[src/rtl/hazard_stall_ctrl_pkg.sv]
// Shared state encoding and default latencies for the pipeline hazard controller.
package hazard_stall_ctrl_pkg;

  typedef enum logic {
    ST_RUN      = 1'b0,
    ST_MEM_WAIT = 1'b1
  } hz_state_e;

  localparam int MDU_LAT_DEF     = 32;
  localparam int MEM_TIMEOUT_DEF = 64;

endpackage

[src/rtl/hazard_stall_ctrl_mdu_busy_counter.sv]
// Tracks MDU occupancy: a start loads MDU_LAT-1, then the count drains to zero.
// busy is registered state only, so it is 0 in the cycle the operation launches.
module mdu_busy_counter
  import hazard_stall_ctrl_pkg::*;
#(
  parameter int MDU_LAT = MDU_LAT_DEF
) (
  input  logic clk,
  input  logic rst_n,
  input  logic start,
  output logic busy
);

  localparam int CW = (MDU_LAT > 2) ? $clog2(MDU_LAT) : 1;

  logic [CW-1:0] cnt_q;
  logic [CW-1:0] cnt_d;

  always_comb begin
    cnt_d = cnt_q;
    if (start) begin
      cnt_d = CW'(MDU_LAT - 1);
    end else if (cnt_q != '0) begin
      cnt_d = cnt_q - 1'b1;
    end
  end

  always_ff @(posedge clk or negedge rst_n) begin
    if (!rst_n) begin
      cnt_q <= '0;
    end else begin
      cnt_q <= cnt_d;
    end
  end

  assign busy = (cnt_q != '0);

`ifndef SYNTHESIS
  // A second mult/div launch while the unit is occupied is illegal software.
  a_no_restart_busy : assert property (@(posedge clk) disable iff (!rst_n) !(start && busy));
`endif

endmodule

[src/rtl/hazard_stall_ctrl.sv]
// Hold/bubble/flush generation for the 5-stage pipe; all controls are combinational
// (0-cycle), priority mem_stall > taken branch > load-use | MDU; outputs forced low in reset.
module hazard_stall_ctrl
  import hazard_stall_ctrl_pkg::*;
#(
  parameter int MDU_LAT     = MDU_LAT_DEF,
  parameter int MEM_TIMEOUT = MEM_TIMEOUT_DEF
) (
  input  logic       clk,
  input  logic       rst_n,
  input  logic [4:0] id_rs,
  input  logic [4:0] id_rt,
  input  logic       id_uses_rt,
  input  logic       id_mdu_use,
  input  logic       ex_memread,
  input  logic [4:0] ex_rt,
  input  logic       ex_mdu_start,
  input  logic       ex_branch_taken,
  input  logic       mem_req,
  input  logic       mem_ack,
  output logic       stall_front,
  output logic       bubble_idex,
  output logic       stall_back,
  output logic       flush_ifid,
  output logic       mdu_busy,
  output logic       mem_err
);

  localparam int TW = (MEM_TIMEOUT > 2) ? $clog2(MEM_TIMEOUT) : 1;

  hz_state_e     state_q, state_d;
  logic [TW-1:0] tmo_cnt_q, tmo_cnt_d;

  logic busy;
  logic timeout;
  logic mem_stall;
  logic load_use;
  logic mdu_hazard;

  mdu_busy_counter #(
    .MDU_LAT (MDU_LAT)
  ) u_mdu_cnt (
    .clk   (clk),
    .rst_n (rst_n),
    .start (ex_mdu_start),
    .busy  (busy)
  );

  assign timeout   = (state_q == ST_MEM_WAIT) && (tmo_cnt_q == TW'(MEM_TIMEOUT - 1));
  assign mem_stall = ((state_q == ST_RUN) && mem_req && !mem_ack) ||
                     ((state_q == ST_MEM_WAIT) && !mem_ack && !timeout);

  assign load_use   = ex_memread && (ex_rt != 5'd0) &&
                      ((ex_rt == id_rs) || (id_uses_rt && (ex_rt == id_rt)));
  assign mdu_hazard = id_mdu_use && busy;

  always_comb begin
    state_d   = state_q;
    tmo_cnt_d = '0;
    unique case (state_q)
      ST_RUN: begin
        if (mem_req && !mem_ack) begin
          state_d = ST_MEM_WAIT;
        end
      end
      ST_MEM_WAIT: begin
        if (mem_ack || timeout) begin
          state_d = ST_RUN;
        end else begin
          tmo_cnt_d = tmo_cnt_q + 1'b1;
        end
      end
      default: state_d = ST_RUN;
    endcase
  end

  always_ff @(posedge clk or negedge rst_n) begin
    if (!rst_n) begin
      state_q   <= ST_RUN;
      tmo_cnt_q <= '0;
    end else begin
      state_q   <= state_d;
      tmo_cnt_q <= tmo_cnt_d;
    end
  end

  // A frozen pipe squashes nothing; a taken branch kills the ID instr, so its stalls are moot.
  always_comb begin
    stall_front = 1'b0;
    bubble_idex = 1'b0;
    stall_back  = 1'b0;
    flush_ifid  = 1'b0;
    if (mem_stall) begin
      stall_front = 1'b1;
      stall_back  = 1'b1;
    end else if (ex_branch_taken) begin
      flush_ifid  = 1'b1;
      bubble_idex = 1'b1;
    end else if (load_use || mdu_hazard) begin
      stall_front = 1'b1;
      bubble_idex = 1'b1;
    end
    if (!rst_n) begin
      stall_front = 1'b0;
      bubble_idex = 1'b0;
      stall_back  = 1'b0;
      flush_ifid  = 1'b0;
    end
  end

  assign mdu_busy = rst_n && busy;
  assign mem_err  = rst_n && timeout && !mem_ack;

endmodule
[config.mk]
export PLATFORM = asap7
export DESIGN_NAME = hazard_stall_ctrl
export DESIGN_NICKNAME = d
export VERILOG_FILES = /design/src/rtl/hazard_stall_ctrl_pkg.sv /design/src/rtl/hazard_stall_ctrl_mdu_busy_counter.sv /design/src/rtl/hazard_stall_ctrl.sv
export SDC_FILE = /design/constraint.sdc
export NUM_CORES = 1
export LEC_CHECK = 0
export ABC_AREA = 1
export BUFFER_PORTS_ARGS = -buffer_cell BUFx2_ASAP7_75t_R
export CAP_MARGIN = 40
export CELL_PAD_IN_SITES_DETAIL_PLACEMENT = 0
export CELL_PAD_IN_SITES_GLOBAL_PLACEMENT = 1
export CORE_MARGIN = 2.5
export CORE_UTILIZATION = 35
export CORNER = TC
export CTS_CLUSTER_DIAMETER = 8
export DETAILED_ROUTE_END_ITERATION = 8
export GPL_TIMING_DRIVEN = 1
export PLACE_DENSITY_LB_ADDON = 0.1
export REMOVE_ABC_BUFFERS = 1
export SKIP_CTS_REPAIR_TIMING = 1
export SYNTH_ARGS = -nofsm -noshare
export SYNTH_HDL_FRONTEND = slang
export SYNTH_SLANG_ARGS = --single-unit
[constraint.sdc]
# times in ps, capacitances in fF
create_clock -name clk -period 650 [get_ports clk]
set_input_delay 130 -clock clk [delete_from_list [all_inputs] [get_ports clk]]
set_output_delay 130 -clock clk [all_outputs]
set_load 3 [all_outputs]
[asap7_excerpts/config.mk]
# Some lines of asap7/config.mk
# A value set with ?= is a default, which the design's own settings replace.
export DONT_USE_CELLS          = *x1p*_ASAP7* *xp*_ASAP7*
export DONT_USE_CELLS          += SDF* ICG*
export PLACE_DENSITY ?= 0.60
export MIN_ROUTING_LAYER       ?= M2
export MIN_CLK_ROUTING_LAYER   ?= M4
export MAX_ROUTING_LAYER       ?= M7
[asap7_excerpts/tech.lef]
# Some lines of asap7/lef/asap7_tech_1x_201209.lef
LAYER M1
  TYPE ROUTING ;
  DIRECTION VERTICAL ;
  PITCH 0.036 ;
  WIDTH 0.018 ;
END M1
LAYER M2
  TYPE ROUTING ;
  DIRECTION HORIZONTAL ;
  WIDTH 0.018 ;
  PITCH 0.045 0.036 ;
END M2
LAYER M3
  TYPE ROUTING ;
  DIRECTION VERTICAL ;
  PITCH 0.036 ;
  WIDTH 0.018 ;
END M3
LAYER M4
  TYPE ROUTING ;
  DIRECTION HORIZONTAL ;
  PITCH 0.048 ;
  WIDTH 0.024 ;
END M4
LAYER M5
  TYPE ROUTING ;
  DIRECTION VERTICAL ;
  PITCH 0.048 ;
  WIDTH 0.024 ;
END M5
LAYER M6
  TYPE ROUTING ;
  DIRECTION HORIZONTAL ;
  PITCH 0.064 ;
  WIDTH 0.032 ;
END M6
LAYER M7
  TYPE ROUTING ;
  DIRECTION VERTICAL ;
  PITCH 0.064 ;
  WIDTH 0.032 ;
  TYPE ROUTING ;
  DIRECTION VERTICAL ;
END M7
# Some lines of asap7/lef/asap7sc7p5t_28_R_1x_220121a.lef
SITE asap7sc7p5t
  CLASS CORE ;
  SIZE 0.054 BY 0.270 ;
END asap7sc7p5t
[asap7_excerpts/setRC.tcl]
# Some lines of asap7/setRC.tcl
# kohm/um and fF/um, for estimates until the routed wires are extracted.
set_layer_rc -layer M2 -resistance 4.62311E-02 -capacitance 1.84542E-01
set_layer_rc -layer M3 -resistance 3.63251E-02 -capacitance 1.53955E-01
set_layer_rc -layer M4 -resistance 2.03083E-02 -capacitance 1.89434E-01
set_layer_rc -layer M5 -resistance 1.93005E-02 -capacitance 1.71593E-01
set_layer_rc -layer M6 -resistance 1.18619E-02 -capacitance 1.76146E-01
set_layer_rc -layer M7 -resistance 1.25311E-02 -capacitance 1.47030E-01
set_wire_rc -signal -resistance 3.23151E-02 -capacitance 1.73323E-01
set_wire_rc -clock -resistance 5.13971E-02 -capacitance 1.44549E-01
[asap7_excerpts/cells.lib]
/* Excerpt of the cell library that the flow read, with its values unchanged. It holds, for a
   selection of cell families, the type with the most total area after synthesis of the first run.
   Some cells of the worst setup path after synthesis of the first run are included. Delay tables
   are given for some arcs of that path, cut to the rows and columns near its slews and loads. Units
   and nominal conditions, the same in each file, are given once. Other cells, attributes and tables
   are omitted. */
/* asap7/lib/NLDM/asap7sc7p5t_AO_RVT_TT_nldm_211120.lib.gz */
library (asap7sc7p5t_AO_RVT_TT_nldm_211120) {
  delay_model : table_lookup;
  capacitive_load_unit (1,ff);
  leakage_power_unit : "1pW";
  time_unit : "1ps";
  voltage_unit : "1V";
  input_threshold_pct_fall : 50;
  input_threshold_pct_rise : 50;
  nom_temperature : 25;
  nom_voltage : 0.7;
  output_threshold_pct_fall : 50;
  output_threshold_pct_rise : 50;
  slew_lower_threshold_pct_fall : 10;
  slew_lower_threshold_pct_rise : 10;
  slew_upper_threshold_pct_fall : 90;
  slew_upper_threshold_pct_rise : 90;
  operating_conditions (PVT_0P7V_25C) {
    process : 1;
    temperature : 25;
    voltage : 0.7;
  }
  lu_table_template (delay_template_7x7_x1) {
    variable_1 : input_net_transition;
    variable_2 : total_output_net_capacitance;
  }
  cell (AOI21x1_ASAP7_75t_R) {
    area : 0.11664;
    pin (Y) {
      direction : output;
      function : "(!A1 * !B) + (!A2 * !B)";
      timing () {
        related_pin : "A1";
        timing_sense : negative_unate;
        timing_type : combinational;
        cell_fall (delay_template_7x7_x1) {
          index_1 ("20, 40, 80");
          index_2 ("1.44, 2.88, 5.76");
          values ( \
            "14.8763, 19.2206, 27.3657", \
            "19.3821, 25.0564, 34.2292", \
            "25.2465, 32.6864, 45.0458" \
          );
        }
      }
    }
    pin (A1) {
      direction : input;
      capacitance : 1.11252;
    }
    pin (A2) {
      direction : input;
      capacitance : 0.963289;
    }
    pin (B) {
      direction : input;
      capacitance : 1.13437;
    }
  }
}
/* asap7/lib/NLDM/asap7sc7p5t_INVBUF_RVT_TT_nldm_220122.lib.gz */
library (asap7sc7p5t_INVBUF_RVT_TT_nldm_211120) {
  lu_table_template (delay_template_7x7_x1) {
    variable_1 : input_net_transition;
    variable_2 : total_output_net_capacitance;
  }
  cell (INVx1_ASAP7_75t_R) {
    area : 0.04374;
    pin (Y) {
      direction : output;
      function : "!A";
      timing () {
        related_pin : "A";
        timing_sense : negative_unate;
        timing_type : combinational;
        cell_rise (delay_template_7x7_x1) {
          index_1 ("5, 10, 20");
          index_2 ("1.44, 2.88");
          values ( \
            "9.84125, 15.5755", \
            "11.6159, 17.3129", \
            "15.2686, 21.1646" \
          );
        }
      }
    }
    pin (A) {
      direction : input;
      capacitance : 0.619928;
    }
  }
}
/* asap7/lib/NLDM/asap7sc7p5t_OA_RVT_TT_nldm_211120.lib.gz */
library (asap7sc7p5t_OA_RVT_TT_nldm_211120) {
  cell (OAI21x1_ASAP7_75t_R) {
    area : 0.11664;
    leakage_power () {
      value : 140.085;
    }
    pin (Y) {
      direction : output;
      function : "(!A1 * !A2) + (!B)";
    }
    pin (A1) {
      direction : input;
      capacitance : 1.1124;
    }
    pin (A2) {
      direction : input;
      capacitance : 0.952497;
    }
    pin (B) {
      direction : input;
      capacitance : 1.25069;
    }
  }
}
/* asap7/lib/NLDM/asap7sc7p5t_SEQ_RVT_TT_nldm_220123.lib */
library (asap7sc7p5t_SEQ_RVT_TT_nldm_220123) {
  cell (DFFASRHQNx1_ASAP7_75t_R) {
    area : 0.37908;
    leakage_power () {
      value : 288.555;
    }
    pin (QN) {
      direction : output;
      function : "IQN";
    }
    pin (CLK) {
      direction : input;
      capacitance : 0.462899;
    }
    pin (D) {
      direction : input;
      capacitance : 0.561679;
    }
    pin (RESETN) {
      direction : input;
      capacitance : 0.73979;
    }
    pin (SETN) {
      direction : input;
      capacitance : 1.07945;
    }
    ff (IQN,IQNN) {
      clear : "!SETN";
      clocked_on : "CLK";
      next_state : "!D";
      preset : "!RESETN";
    }
  }
}
/* asap7/lib/NLDM/asap7sc7p5t_SIMPLE_RVT_TT_nldm_211120.lib.gz */
library (asap7sc7p5t_SIMPLE_RVT_TT_nldm_211120) {
  lu_table_template (delay_template_7x7_x1) {
    variable_1 : input_net_transition;
    variable_2 : total_output_net_capacitance;
  }
  cell (AND2x2_ASAP7_75t_R) {
    area : 0.08748;
    pin (Y) {
      direction : output;
      function : "(A * B)";
      timing () {
        related_pin : "B";
        timing_sense : positive_unate;
        timing_type : combinational;
        cell_rise (delay_template_7x7_x1) {
          index_1 ("5, 10, 20, 40");
          index_2 ("1.44, 2.88, 5.76");
          values ( \
            "19.3874, 22.9997, 29.2926", \
            "21.042, 24.6474, 30.9179", \
            "24.0901, 27.6689, 33.958", \
            "29.1856, 32.8519, 39.2134" \
          );
        }
      }
    }
    pin (A) {
      direction : input;
      capacitance : 0.483326;
    }
    pin (B) {
      direction : input;
      capacitance : 0.526322;
    }
  }
  cell (NAND3x1_ASAP7_75t_R) {
    area : 0.16038;
    pin (Y) {
      direction : output;
      function : "(!A) + (!B) + (!C)";
      timing () {
        related_pin : "C";
        timing_sense : negative_unate;
        timing_type : combinational;
        cell_rise (delay_template_7x7_x1) {
          index_1 ("10, 20, 40");
          index_2 ("0.72, 1.44, 2.88");
          values ( \
            "15.9856, 19.0814, 24.9986", \
            "19.6811, 22.6392, 28.6298", \
            "26.6235, 30.1082, 36.1532" \
          );
        }
      }
    }
    pin (A) {
      direction : input;
      capacitance : 1.29358;
    }
    pin (B) {
      direction : input;
      capacitance : 1.26033;
    }
    pin (C) {
      direction : input;
      capacitance : 1.208;
    }
  }
  cell (NOR2x1_ASAP7_75t_R) {
    area : 0.08748;
    leakage_power () {
      value : 82.0628;
    }
    pin (Y) {
      direction : output;
      function : "(!A * !B)";
    }
    pin (A) {
      direction : input;
      capacitance : 1.00136;
    }
    pin (B) {
      direction : input;
      capacitance : 1.01718;
    }
  }
  cell (NOR3x1_ASAP7_75t_R) {
    area : 0.16038;
    pin (Y) {
      direction : output;
      function : "(!A * !B * !C)";
      timing () {
        related_pin : "A";
        timing_sense : negative_unate;
        timing_type : combinational;
        cell_rise (delay_template_7x7_x1) {
          index_1 ("10, 20, 40");
          index_2 ("1.44, 2.88");
          values ( \
            "13.5807, 19.3412", \
            "16.4381, 22.2232", \
            "20.5141, 27.8923" \
          );
        }
      }
    }
    pin (A) {
      direction : input;
      capacitance : 1.31584;
    }
    pin (B) {
      direction : input;
      capacitance : 1.27821;
    }
    pin (C) {
      direction : input;
      capacitance : 1.2352;
    }
  }
  cell (XOR2x2_ASAP7_75t_R) {
    area : 0.16038;
    leakage_power () {
      value : 239.295;
    }
    pin (Y) {
      direction : output;
      function : "(A * !B) + (!A * B)";
    }
    pin (A) {
      direction : input;
      capacitance : 0.920837;
    }
    pin (B) {
      direction : input;
      capacitance : 0.972031;
    }
  }
}
---- Use of the excerpt's cells after synthesis of the first run ----
instances and area
  cell type                      number  area of all instances (µm²)
  DFFASRHQNx1                    12      4.549
  XOR2x2                         8       1.283
  OAI21x1                        7       0.816
  NOR2x1                         8       0.700
  INVx1                          11      0.481
  NAND3x1                        3       0.481
  AND2x2                         5       0.437
  AOI21x1                        3       0.350
  NOR3x1                         2       0.321
  types not in the excerpt (15)  31      3.689
  all cells                      90      13.107

---- Slew, load and delay along the worst setup path after synthesis of the first run ----
Ideal clock, no wire load.
start of the path
  path kind ............................... in2out
  input arrival ........................... 130.0 ps
arc by arc
  cell type  pins     edges         input transition (ps)  output load (fF)  arc delay (ps)
  INVx1      A -> Y   fall -> rise  0.0                    1.48              8.2
  AND2x2     B -> Y   rise -> rise  14.7                   0.96              21.3
  NOR2x1     A -> Y   rise -> fall  9.9                    1.15              11.9
  NAND3x1    C -> Y   fall -> rise  13.5                   1.10              18.9
  AOI21x1    A1 -> Y  rise -> fall  22.9                   2.27              18.1
  NOR3x1     A -> Y   fall -> rise  22.1                   2.05              19.4
  NOR2x2     B -> Y   rise -> fall  27.7                   3.00              17.0
end of the path
  data arrival time ....................... 244.9 ps
  required time ........................... 520.0 ps
  setup slack ............................. 275.1 ps

==> results of run 1 <==
[flip-flops by register name, summed over array words and instances (netlist names)]
signal,flops
state_q,1
u_mdu_cnt.cnt_q,5
tmo_cnt_q,6
[where the power goes]
part	switching (W)	internal [W]
sequential	0.000000669	0.0000160
clock	0.00000670	0.00000477
combinational	0.00000727	0.00000672
total	0.0000146	0.0000275
[layout make-up]
type | count | area (um2)
Timing Repair Buffer | 29 | 2.11
Fill cell | 207 | 17.1
Inverter | 12 | 0.627
Multi-Input combinational cell | 65 | 7.89
Tie cell | 12 | 0.525
Tap cell | 42 | 1.22
Sequential cell | 12 | 4.55
Clock buffer | 3 | 0.219
[through the flow]
| stage | hold WS [ps] | setup WS (ps) | cell area (um2) | cells | total power (W) |
|---|---|---|---|---|---|
| 2_1_floorplan | 58.1 | 275 | 13.6 | 101 | 0.0000263 |
| 3_3_place_gp | 59.9 | 230 | 16.9 | 172 | 0.0000313 |
| 3_5_place_dp | 60.7 | 229 | 16.9 | 172 | 0.0000312 |
| 4_1_cts | 60.0 | 208 | 17.1 | 175 | 0.0000426 |
| 5_1_grt | 63.0 | 195 | 17.1 | 175 | 0.0000443 |
| 6_report | 60.4 | 212 | 17.1 | 175 | 0.0000421 |
[path summary, 6_finish.rpt]
path | from | endpoint | slack [ps]
max | tmo_cnt_q[0] | bubble_idex | 212
max reg2reg | tmo_cnt_q[0] | tmo_cnt_q[3] | 400
min reg2reg | u_mdu_cnt.cnt_q[4] | u_mdu_cnt.cnt_q[4] | 60
min in group asynchronous | rst_n | tmo_cnt_q[2] | 93
max in group asynchronous | rst_n | tmo_cnt_q[1] | 531
min | u_mdu_cnt.cnt_q[4] | u_mdu_cnt.cnt_q[4] | 60
[metal layers]
layer / global-route usage, % / vias to the layer above / part of all wire, %
M7: 0 / - / 0
M6: 0 / 0 / 0
M5: 1.82 / 0 / 9.0
M4: 2.79 / 20 / 15
M3: 4.97 / 47 / 44
M2: 4.68 / 468 / 32
M1: - / 363 / -
[placed cells by master (no fill, tap or decap), types with 5 or more instances in the layout]
cell type,count
BUFx2,32
DFFASRHQNx1,12
TIEHIx1,12
INVx1,11
NOR2x1,8
XOR2x2,8
OAI21x1,7
AO21x1,5
AND2x2,5
[cells by family after synthesis]
| kind of cell | after synthesis | share of synthesized area [%] |
|---|---|---|
| flops | 12 | 34.7 |
| compound gates | 16 | 13.0 |
| buf+inv | 12 | 4.78 |
| other cells | 1 | 0.334 |
| xor+xnor | 9 | 11.0 |
| simple gates | 40 | 36.2 |
[critical path: stages, from the launching register on]
cell         delay [ps]
DFFASRHQNx1          78
NOR2x2               30
NAND3x2              27
NOR3x2               19
AOI21x1              35
NAND2x2              21
NAND2x2              16
NOR2x2               14
BUFx2                25
==> flow_metrics.env, run 1 <==
export IMPL_status="finished, final reports clean"
export IMPL_maxSlewHeadroom_pct=73.6
export IMPL_fin_crit_ps=438
export IMPL_finalMaxSlewViolations=0
export IMPL_setup_viol=0
export IMPL_seq_area_frac_synth_pct=34.7
export IMPL_antenna_left=0
export IMPL_clk_latency_ps=40
export IMPL_totalNegativeSetupSlack_ps=0
export IMPL_start_util_pct=38.2
export IMPL_clk_pin_slew_ps=22
export IMPL_rsz0062_at_grt="false"
export IMPL_wl_m2_um=85
export IMPL_drv_cap=0
export IMPL_startpoint_type="flip-flop"
export IMPL_avgViaCountPerCell=5.13
export IMPL_ys_ff_latch=12
export IMPL_cp_max_fo=5
export IMPL_route_final_wire_length_um=266
export IMPL_fin_crit_sh_pct=67.3
export IMPL_root_buffer="BUFx2"
export IMPL_final_nets=159
export IMPL_io_buffers=29
export IMPL_die_area_um2=124
export IMPL_grt_max_degree=18
export IMPL_r2r_cells=5
export IMPL_grt_usage_pct=2.85
export IMPL_syn_cell_area_um2=13.1
export IMPL_avgSynthCellArea_um2=0.146
export IMPL_gp_congestion=0.477
export IMPL_async_flop_share_pct=100
export IMPL_dr_total_vias=898
export IMPL_crit_path_end_kind="primary output"
export IMPL_yosysMostFrequentCell="DFFASRHQNx1"
export IMPL_wl_m4_um=39
export IMPL_drt_first_pass_iters=1
export IMPL_overflow=0
export IMPL_ys_warn_count=1
export IMPL_yosysTopAreaCellShare_pct=34.7
export IMPL_m3_length_um=116
export IMPL_synth_area_leaders="DFFASRHQNx1, XOR2x2, OAI21x1"
export IMPL_numCtsBuffers=3
export IMPL_grt_pass1_wl_um=443
export IMPL_core_area_um2=34.3
export IMPL_clock_sinks=12
export IMPL_cp_arrival_ps=308
export IMPL_synthToLayoutAreaGrowth_pct=30.8
export IMPL_fp_row_count=21
export IMPL_layout_drive_gt1_share_pct=46.6
export IMPL_hold_viol=0
export IMPL_path_class="reg -> out"
export IMPL_wl_per_cell_um=1.52
export IMPL_finClkSkew_ps=2.89
export IMPL_cts_tree="done"
export IMPL_antennaDiodeCount=0
export IMPL_holdPathStages=1
export IMPL_hpwl_um=232
export IMPL_clockBufferDepth=2
export IMPL_vdd_drop_max_mv=0.560
export IMPL_grt_pass1_vias=982
export IMPL_h_tree_depth=1
export IMPL_die_y_um=11.1
export IMPL_synthFlopType="DFFASRHQNx1"
export IMPL_power_leakage_nw=11.3
export IMPL_postSynthCellCount=90
export IMPL_hp_class="reg -> reg"
export IMPL_fp_dieW_um=11.1
export IMPL_io_pins=30
export IMPL_tightestPinTransition_ps=84.6
export IMPL_crit_required_ps=520
export IMPL_drtIter0Drc=0
export IMPL_synth_commonest_cells="DFFASRHQNx1, INVx1, NOR2x1, XOR2x2, OAI21x1"
export IMPL_fmax_ghz=2.28
export IMPL_ys_types=24
export IMPL_final_util_pct=50.0
export IMPL_p_per_area_nw_per_um2=2460
export IMPL_synth_top_area_cell="DFFASRHQNx1"
export IMPL_route_detailed_drc=0
Power figures use the tool's default switching activity.
==> run 2: changes to the inputs <==
--- a/config.mk
+++ b/config.mk
@@ -5,7 +5,7 @@
 export SDC_FILE = /design/constraint.sdc
 export NUM_CORES = 1
 export LEC_CHECK = 0
-export ABC_AREA = 1
+export ABC_AREA = 0
 export BUFFER_PORTS_ARGS = -buffer_cell BUFx2_ASAP7_75t_R
 export CAP_MARGIN = 40
 export CELL_PAD_IN_SITES_DETAIL_PLACEMENT = 0
==> constraint.sdc (replaced) <==
# times in ps, capacitances in fF
create_clock -name clk -period 400 [get_ports clk]
set_input_delay 80 -clock clk [delete_from_list [all_inputs] [get_ports clk]]
set_output_delay 80 -clock clk [all_outputs]
set_load 3 [all_outputs]
==> run 2 against run 1 <==
Effect of this change: first-iteration DRC count rose by 3; synthesized area fell by 9.1%; global-route usage down 0.086 points; non-clock buffer count unchanged; power rose by 59%; via count fell by 5.1%; worst hold slack got worse by 18 ps; flip-flop and latch count stayed put; synthesized cell count is 6.7% lower; critical endpoint is now stall_front.
==> flow_metrics.env, run 2 <==
export IMPL_top_regs="tmo_cnt_q x6, u_mdu_cnt.cnt_q x5, state_q x1"
export IMPL_hp_class="in -> async"
export IMPL_core_area_um2=31.2
export IMPL_clock_sinks=12
export IMPL_fp_row_count=20
export IMPL_path_class="reg -> out"
export IMPL_postSynthCellCount=84
export IMPL_wl_m2_um=79
export IMPL_cp_max_fo=5
export IMPL_worstReg2RegEnd="tmo_cnt_q[5]"
export IMPL_cp_arrival_ps=306
export IMPL_fin_crit_ps=386
export IMPL_layout_drive_gt1_share_pct=43.3
export IMPL_maxSlewHeadroom_pct=76.0
export IMPL_fin_hold_ws_ps=42.2
export IMPL_io_buffers=29
export IMPL_drt_first_pass_iters=2
export IMPL_grt_max_degree=19
export IMPL_antennaDiodeCount=0
export IMPL_crit_required_ps=320
export IMPL_clk_pin_slew_ps=21
export IMPL_status="finished, final reports clean"
export IMPL_finClkSkew_ps=2.50
export IMPL_root_buffer="BUFx2"
export IMPL_fp_dieW_um=10.8
export IMPL_avgViaCountPerCell=5.10
export IMPL_worstPathCellList="OR4x2 > OA221x2 > AND2x4 > AO221x2 > BUFx2"
export IMPL_hpwl_um=236
export IMPL_finalNonFillerCells=167
export IMPL_r2r_start="tmo_cnt_q[0]"
export IMPL_finalMaxSlewViolations=0
export IMPL_ys_ff_latch=12
export IMPL_synthToLayoutAreaGrowth_pct=33.4
export IMPL_cts_tree="done"
export IMPL_r2r_setup_slack_ps=177
export IMPL_wl_m4_um=51
export IMPL_nFillCells=178
export IMPL_rsz0062_at_grt="false"
export IMPL_die_area_um2=117
export IMPL_worstSetupStartpoint="tmo_cnt_q[0]"
export IMPL_r2r_cells=4
export IMPL_vdd_drop_max_mv=1.78
export IMPL_regMostFlops="tmo_cnt_q"
export IMPL_grt_pass1_vias=927
export IMPL_grt_usage_pct=2.77
export IMPL_synthFlopType="DFFASRHQNx1"
export IMPL_die_y_um=10.8
export IMPL_final_nets=153
export IMPL_numCtsBuffers=3
export IMPL_drv_cap=0
export IMPL_route_final_wire_length_um=263
export IMPL_crit_path_end_kind="primary output"
export IMPL_fin_crit_sh_pct=96.6
export IMPL_gp_congestion=0.494
export IMPL_wl_per_cell_um=1.57
export IMPL_final_common_cell="BUFx2"
export IMPL_grtUsagem3_pct=5.12
export IMPL_tightestPinTransition_ps=76.8
export IMPL_placedCellCount=164
export IMPL_syn_cell_area_um2=11.9
export IMPL_start_util_pct=38.2
export IMPL_setup_viol=0
export IMPL_clockBufferDepth=2
export IMPL_clk_latency_ps=40
export IMPL_startpoint_type="flip-flop"
export IMPL_hold_viol=0
export IMPL_multiInputGateArea_um2=6.84
export IMPL_slowest_stage="DFFASRHQNx1"
export IMPL_synth_area_leaders="DFFASRHQNx1, XNOR2x2, AND3x1"
export IMPL_yosysTopAreaCellShare_pct=38.2
export IMPL_power_leakage_nw=10.4
export IMPL_async_flop_share_pct=100
export IMPL_final_cell_mix="BUFx2, XNOR2x2, DFFASRHQNx1, TIEHIx1, INVx1"
export IMPL_dr_total_vias=852
export IMPL_overflow=0
export IMPL_busiest_layer="M3"
export IMPL_m3_length_um=115
export IMPL_cpPeakStageDelay_ps=78
export IMPL_seq_area_frac_synth_pct=38.2
export IMPL_h_tree_depth=1
export IMPL_totalNegativeSetupSlack_ps=0
export IMPL_fmax_ghz=2.59
export IMPL_synth_commonest_cells="DFFASRHQNx1, XNOR2x2, INVx1"
export IMPL_synth_top_area_cell="DFFASRHQNx1"
export IMPL_p_per_area_nw_per_um2=4220
export IMPL_ys_warn_count=1
export IMPL_p_total_w=0.0000670
export IMPL_use_m2_pct=3.91
export IMPL_grt_pass1_wl_um=414
export IMPL_route_detailed_drc=0
export IMPL_globalRoutem4Util_pct=3.42
export IMPL_io_pins=30
export IMPL_antenna_left=0
export IMPL_largest_reg_flops=6
export IMPL_ys_types=22
export IMPL_seq_area_um2=4.55
export IMPL_avgSynthCellArea_um2=0.142
export IMPL_drtIter0Drc=3
## run 2: routing by layer
layer	part of all wire, %	vias to the layer above
M7	0	-
M6	0	0
M5	6.1	0
M4	19	15
M3	44	51
M2	30	429
M1	-	357
## run 2: kinds of logic (layout without fill, tap and decap cells)
kind of cell           count (synthesis)  count (layout)  synth area share [%]
AO/OA/AOI/OAI                          7               7                  8.20
XOR/XNOR                              13              13                  17.5
other                                  1              12                 0.367
flip-flops                            12              12                  38.2
buffers and inverters                 11              43                  4.04
AND/OR/NAND/NOR                       40              40                  31.7
## run 2: how the worst max path moves through the flow
| stage | to | slack (ps) |
|---|---|---|
| 2_1_floorplan | stall_front | 83 |
| 3_3_place_gp | stall_front | 63 |
| 3_5_place_dp | stall_front | 61 |
| 4_1_cts | stall_front | 13 |
| 5_1_grt | stall_front | 7 |
| 6_report | stall_front | 14 |
## run 2: worst max-delay path: cells and delay by family, from the launching register on
kind	cells	cell delay, ps
AOI/OAI and AO/OA	2	79
DFF	1	78
and+or+nand+nor	2	84
buffers and inverters	1	24
## run 2: area by class of cell
| type | instances | area share (%) |
|---|---|---|
| Clock buffer | 3 | 1.38 |
| Inverter | 11 | 3.03 |
| Multi-Input combinational cell | 60 | 43.0 |
| Sequential cell | 12 | 28.6 |
| Tap cell | 40 | 7.34 |
| Tie cell | 12 | 3.30 |
| Timing Repair Buffer | 29 | 13.3 |
## run 2: stage by stage
stage	area, um2	utilization (%)	setup WS (ps)
after floorplan	12.4	-	82.7
after global placement	15.7	50.2	63.4
after detailed placement	15.7	50.2	61.2
after CTS	15.9	50.9	12.7
after global routing	15.9	50.9	6.63
final	15.9	50.9	13.7
## run 2: power by group
part / switching [W] / internal (W)
Clock: 0.0000107 / 0.00000775
Sequential: 0.00000115 / 0.0000262
Combinational: 0.00000944 / 0.0000117
Total: 0.0000213 / 0.0000457
==> run 3: changes to the inputs <==
--- a/config.mk
+++ b/config.mk
@@ -10,6 +10,7 @@
 export CAP_MARGIN = 40
 export CELL_PAD_IN_SITES_DETAIL_PLACEMENT = 0
 export CELL_PAD_IN_SITES_GLOBAL_PLACEMENT = 1
+export CORE_ASPECT_RATIO = 0.75
 export CORE_MARGIN = 2.5
 export CORE_UTILIZATION = 35
 export CORNER = TC
==> run 3 against run 2 <==
Effect of this change: combinational power about the same; clock-buffer cell count unchanged; worst setup slack better by 0.26 ps; via count up 1.1%; largest cell class unchanged.
==> flow_metrics.env, run 3 (synthesis results as in run 2) <==
export IMPL_tightestPinTransition_ps=76.8
export IMPL_h_tree_depth=1
export IMPL_final_util_pct=51.1
export IMPL_clk_pin_slew_ps=21
export IMPL_fin_crit_sh_pct=96.5
export IMPL_drt_first_pass_iters=2
export IMPL_clk_latency_ps=40
export IMPL_io_buffers=29
export IMPL_status="finished, final reports clean"
export IMPL_place_ws_ps=60.7
export IMPL_hp_class="in -> async"
export IMPL_hold_viol=0
export IMPL_vdd_drop_max_mv=0.926
export IMPL_route_final_wire_length_um=266
export IMPL_numCtsBuffers=3
export IMPL_multiInputGateArea_um2=6.84
export IMPL_placed_area_um2=15.5
export IMPL_startpoint_type="flip-flop"
export IMPL_cts_tree="done"
export IMPL_die_y_um=10.1
export IMPL_grt_pass1_wl_um=410
export IMPL_clock_sinks=12
export IMPL_hpwl_um=236
export IMPL_drv_cap=0
export IMPL_route_detailed_drc=0
export IMPL_finClkSkew_ps=2.46
export IMPL_nFillCells=168
export IMPL_layout_drive_gt1_share_pct=43.3
export IMPL_regMostFlops="tmo_cnt_q"
export IMPL_synthToLayoutAreaGrowth_pct=31.9
export IMPL_antennaDiodeCount=0
export IMPL_seq_area_um2=4.55
export IMPL_start_util_pct=38.8
export IMPL_path_class="reg -> out"
export IMPL_top_regs="tmo_cnt_q x6, u_mdu_cnt.cnt_q x5, state_q x1"
export IMPL_final_nets=153
export IMPL_fp_row_count=17
export IMPL_cp_max_fo=5
export IMPL_wl_per_cell_um=1.65
export IMPL_layout_setup_ws_ps=13.9
export IMPL_p_total_w=0.0000671
export IMPL_grt_pass1_vias=836
export IMPL_grt_max_degree=19
export IMPL_dr_total_vias=861
export IMPL_avgViaCountPerCell=5.35
export IMPL_drtIter0Drc=7
export IMPL_fp_dieW_um=11.7
export IMPL_final_cell_mix="BUFx2, XNOR2x2, DFFASRHQNx1, TIEHIx1, INVx1"
export IMPL_fmax_ghz=2.59
export IMPL_die_area_um2=118
export IMPL_crit_path_end_kind="primary output"
export IMPL_rsz0062_at_grt="false"
export IMPL_finalMaxSlewViolations=0
export IMPL_crit_required_ps=320
export IMPL_setup_viol=0
export IMPL_gp_congestion=0.497
export IMPL_largest_reg_flops=6
export IMPL_overflow=0
export IMPL_totalNegativeSetupSlack_ps=0
export IMPL_core_area_um2=30.7
export IMPL_grt_usage_pct=2.80
export IMPL_p_per_area_nw_per_um2=4270
export IMPL_maxSlewHeadroom_pct=76.0
export IMPL_fin_crit_ps=386
export IMPL_cp_arrival_ps=306
export IMPL_io_pins=30
export IMPL_root_buffer="BUFx2"
export IMPL_fin_area_um2=15.7
export IMPL_final_common_cell="BUFx2"
export IMPL_power_leakage_nw=10.4
export IMPL_clockBufferDepth=2
export IMPL_antenna_left=0
[run 3: cell counts in the layout (fill, tap and decap cells not counted)]
No cell type changed its count.
[run 3: path summary, 6_finish.rpt]
| kind | depth (start not counted) | slack [ps] | start | to |
|---|---|---|---|---|
| max | 5 | 14 | tmo_cnt_q[0] | stall_front |
| min | 1 | 42 | rst_n | u_mdu_cnt.cnt_q[1] |
| min in group clk | 2 | 64 | ex_mdu_start | u_mdu_cnt.cnt_q[0] |
| max reg2reg | 4 | 180 | tmo_cnt_q[0] | tmo_cnt_q[5] |
| min reg2reg | 1 | 65 | u_mdu_cnt.cnt_q[4] | u_mdu_cnt.cnt_q[4] |
| max in group asynchronous | 1 | 334 | rst_n | tmo_cnt_q[3] |
[run 3: critical path, stage by stage (launching register included)]
cell and delay [ps]:
DFFASRHQNx1 77, OR4x2 60, OA221x2 45, AND2x4 24, AO221x2 35, BUFx2 24
[run 3: layout make-up]
cell class                      count  area share [%]
Tap cell                           34            6.31
Clock buffer                        3            1.39
Sequential cell                    12            28.9
Timing Repair Buffer               29            13.5
Inverter                           11            3.06
Tie cell                           12            3.34
Multi-Input combinational cell     60            43.5
[run 3: metrics by stage]
stage,hold WS [ps],std cells
5_1_grt,43.1,161
2_1_floorplan,58.8,95
3_3_place_gp,66.1,158
3_5_place_dp,66.3,158
4_1_cts,42.5,161
6_report,42.0,161
[run 3: layer usage]
| metal | vias up | wire [um] | GRT usage, % |
|---|---|---|---|
| M1 | 357 | - | - |
| M3 | 53 | 96 | 3.96 |
| M2 | 432 | 112 | 6.32 |
| M6 | 0 | 0 | 0 |
| M5 | 0 | 24 | 1.82 |
| M4 | 19 | 33 | 1.91 |
| M7 | - | 0 | 0 |
[run 3: power by group]
part	leakage (nW)	switching [W]	internal (W)
logic	8.21	0.00000952	0.0000118
clock network	0.205	0.0000107	0.00000775
registers	2.03	0.00000111	0.0000262
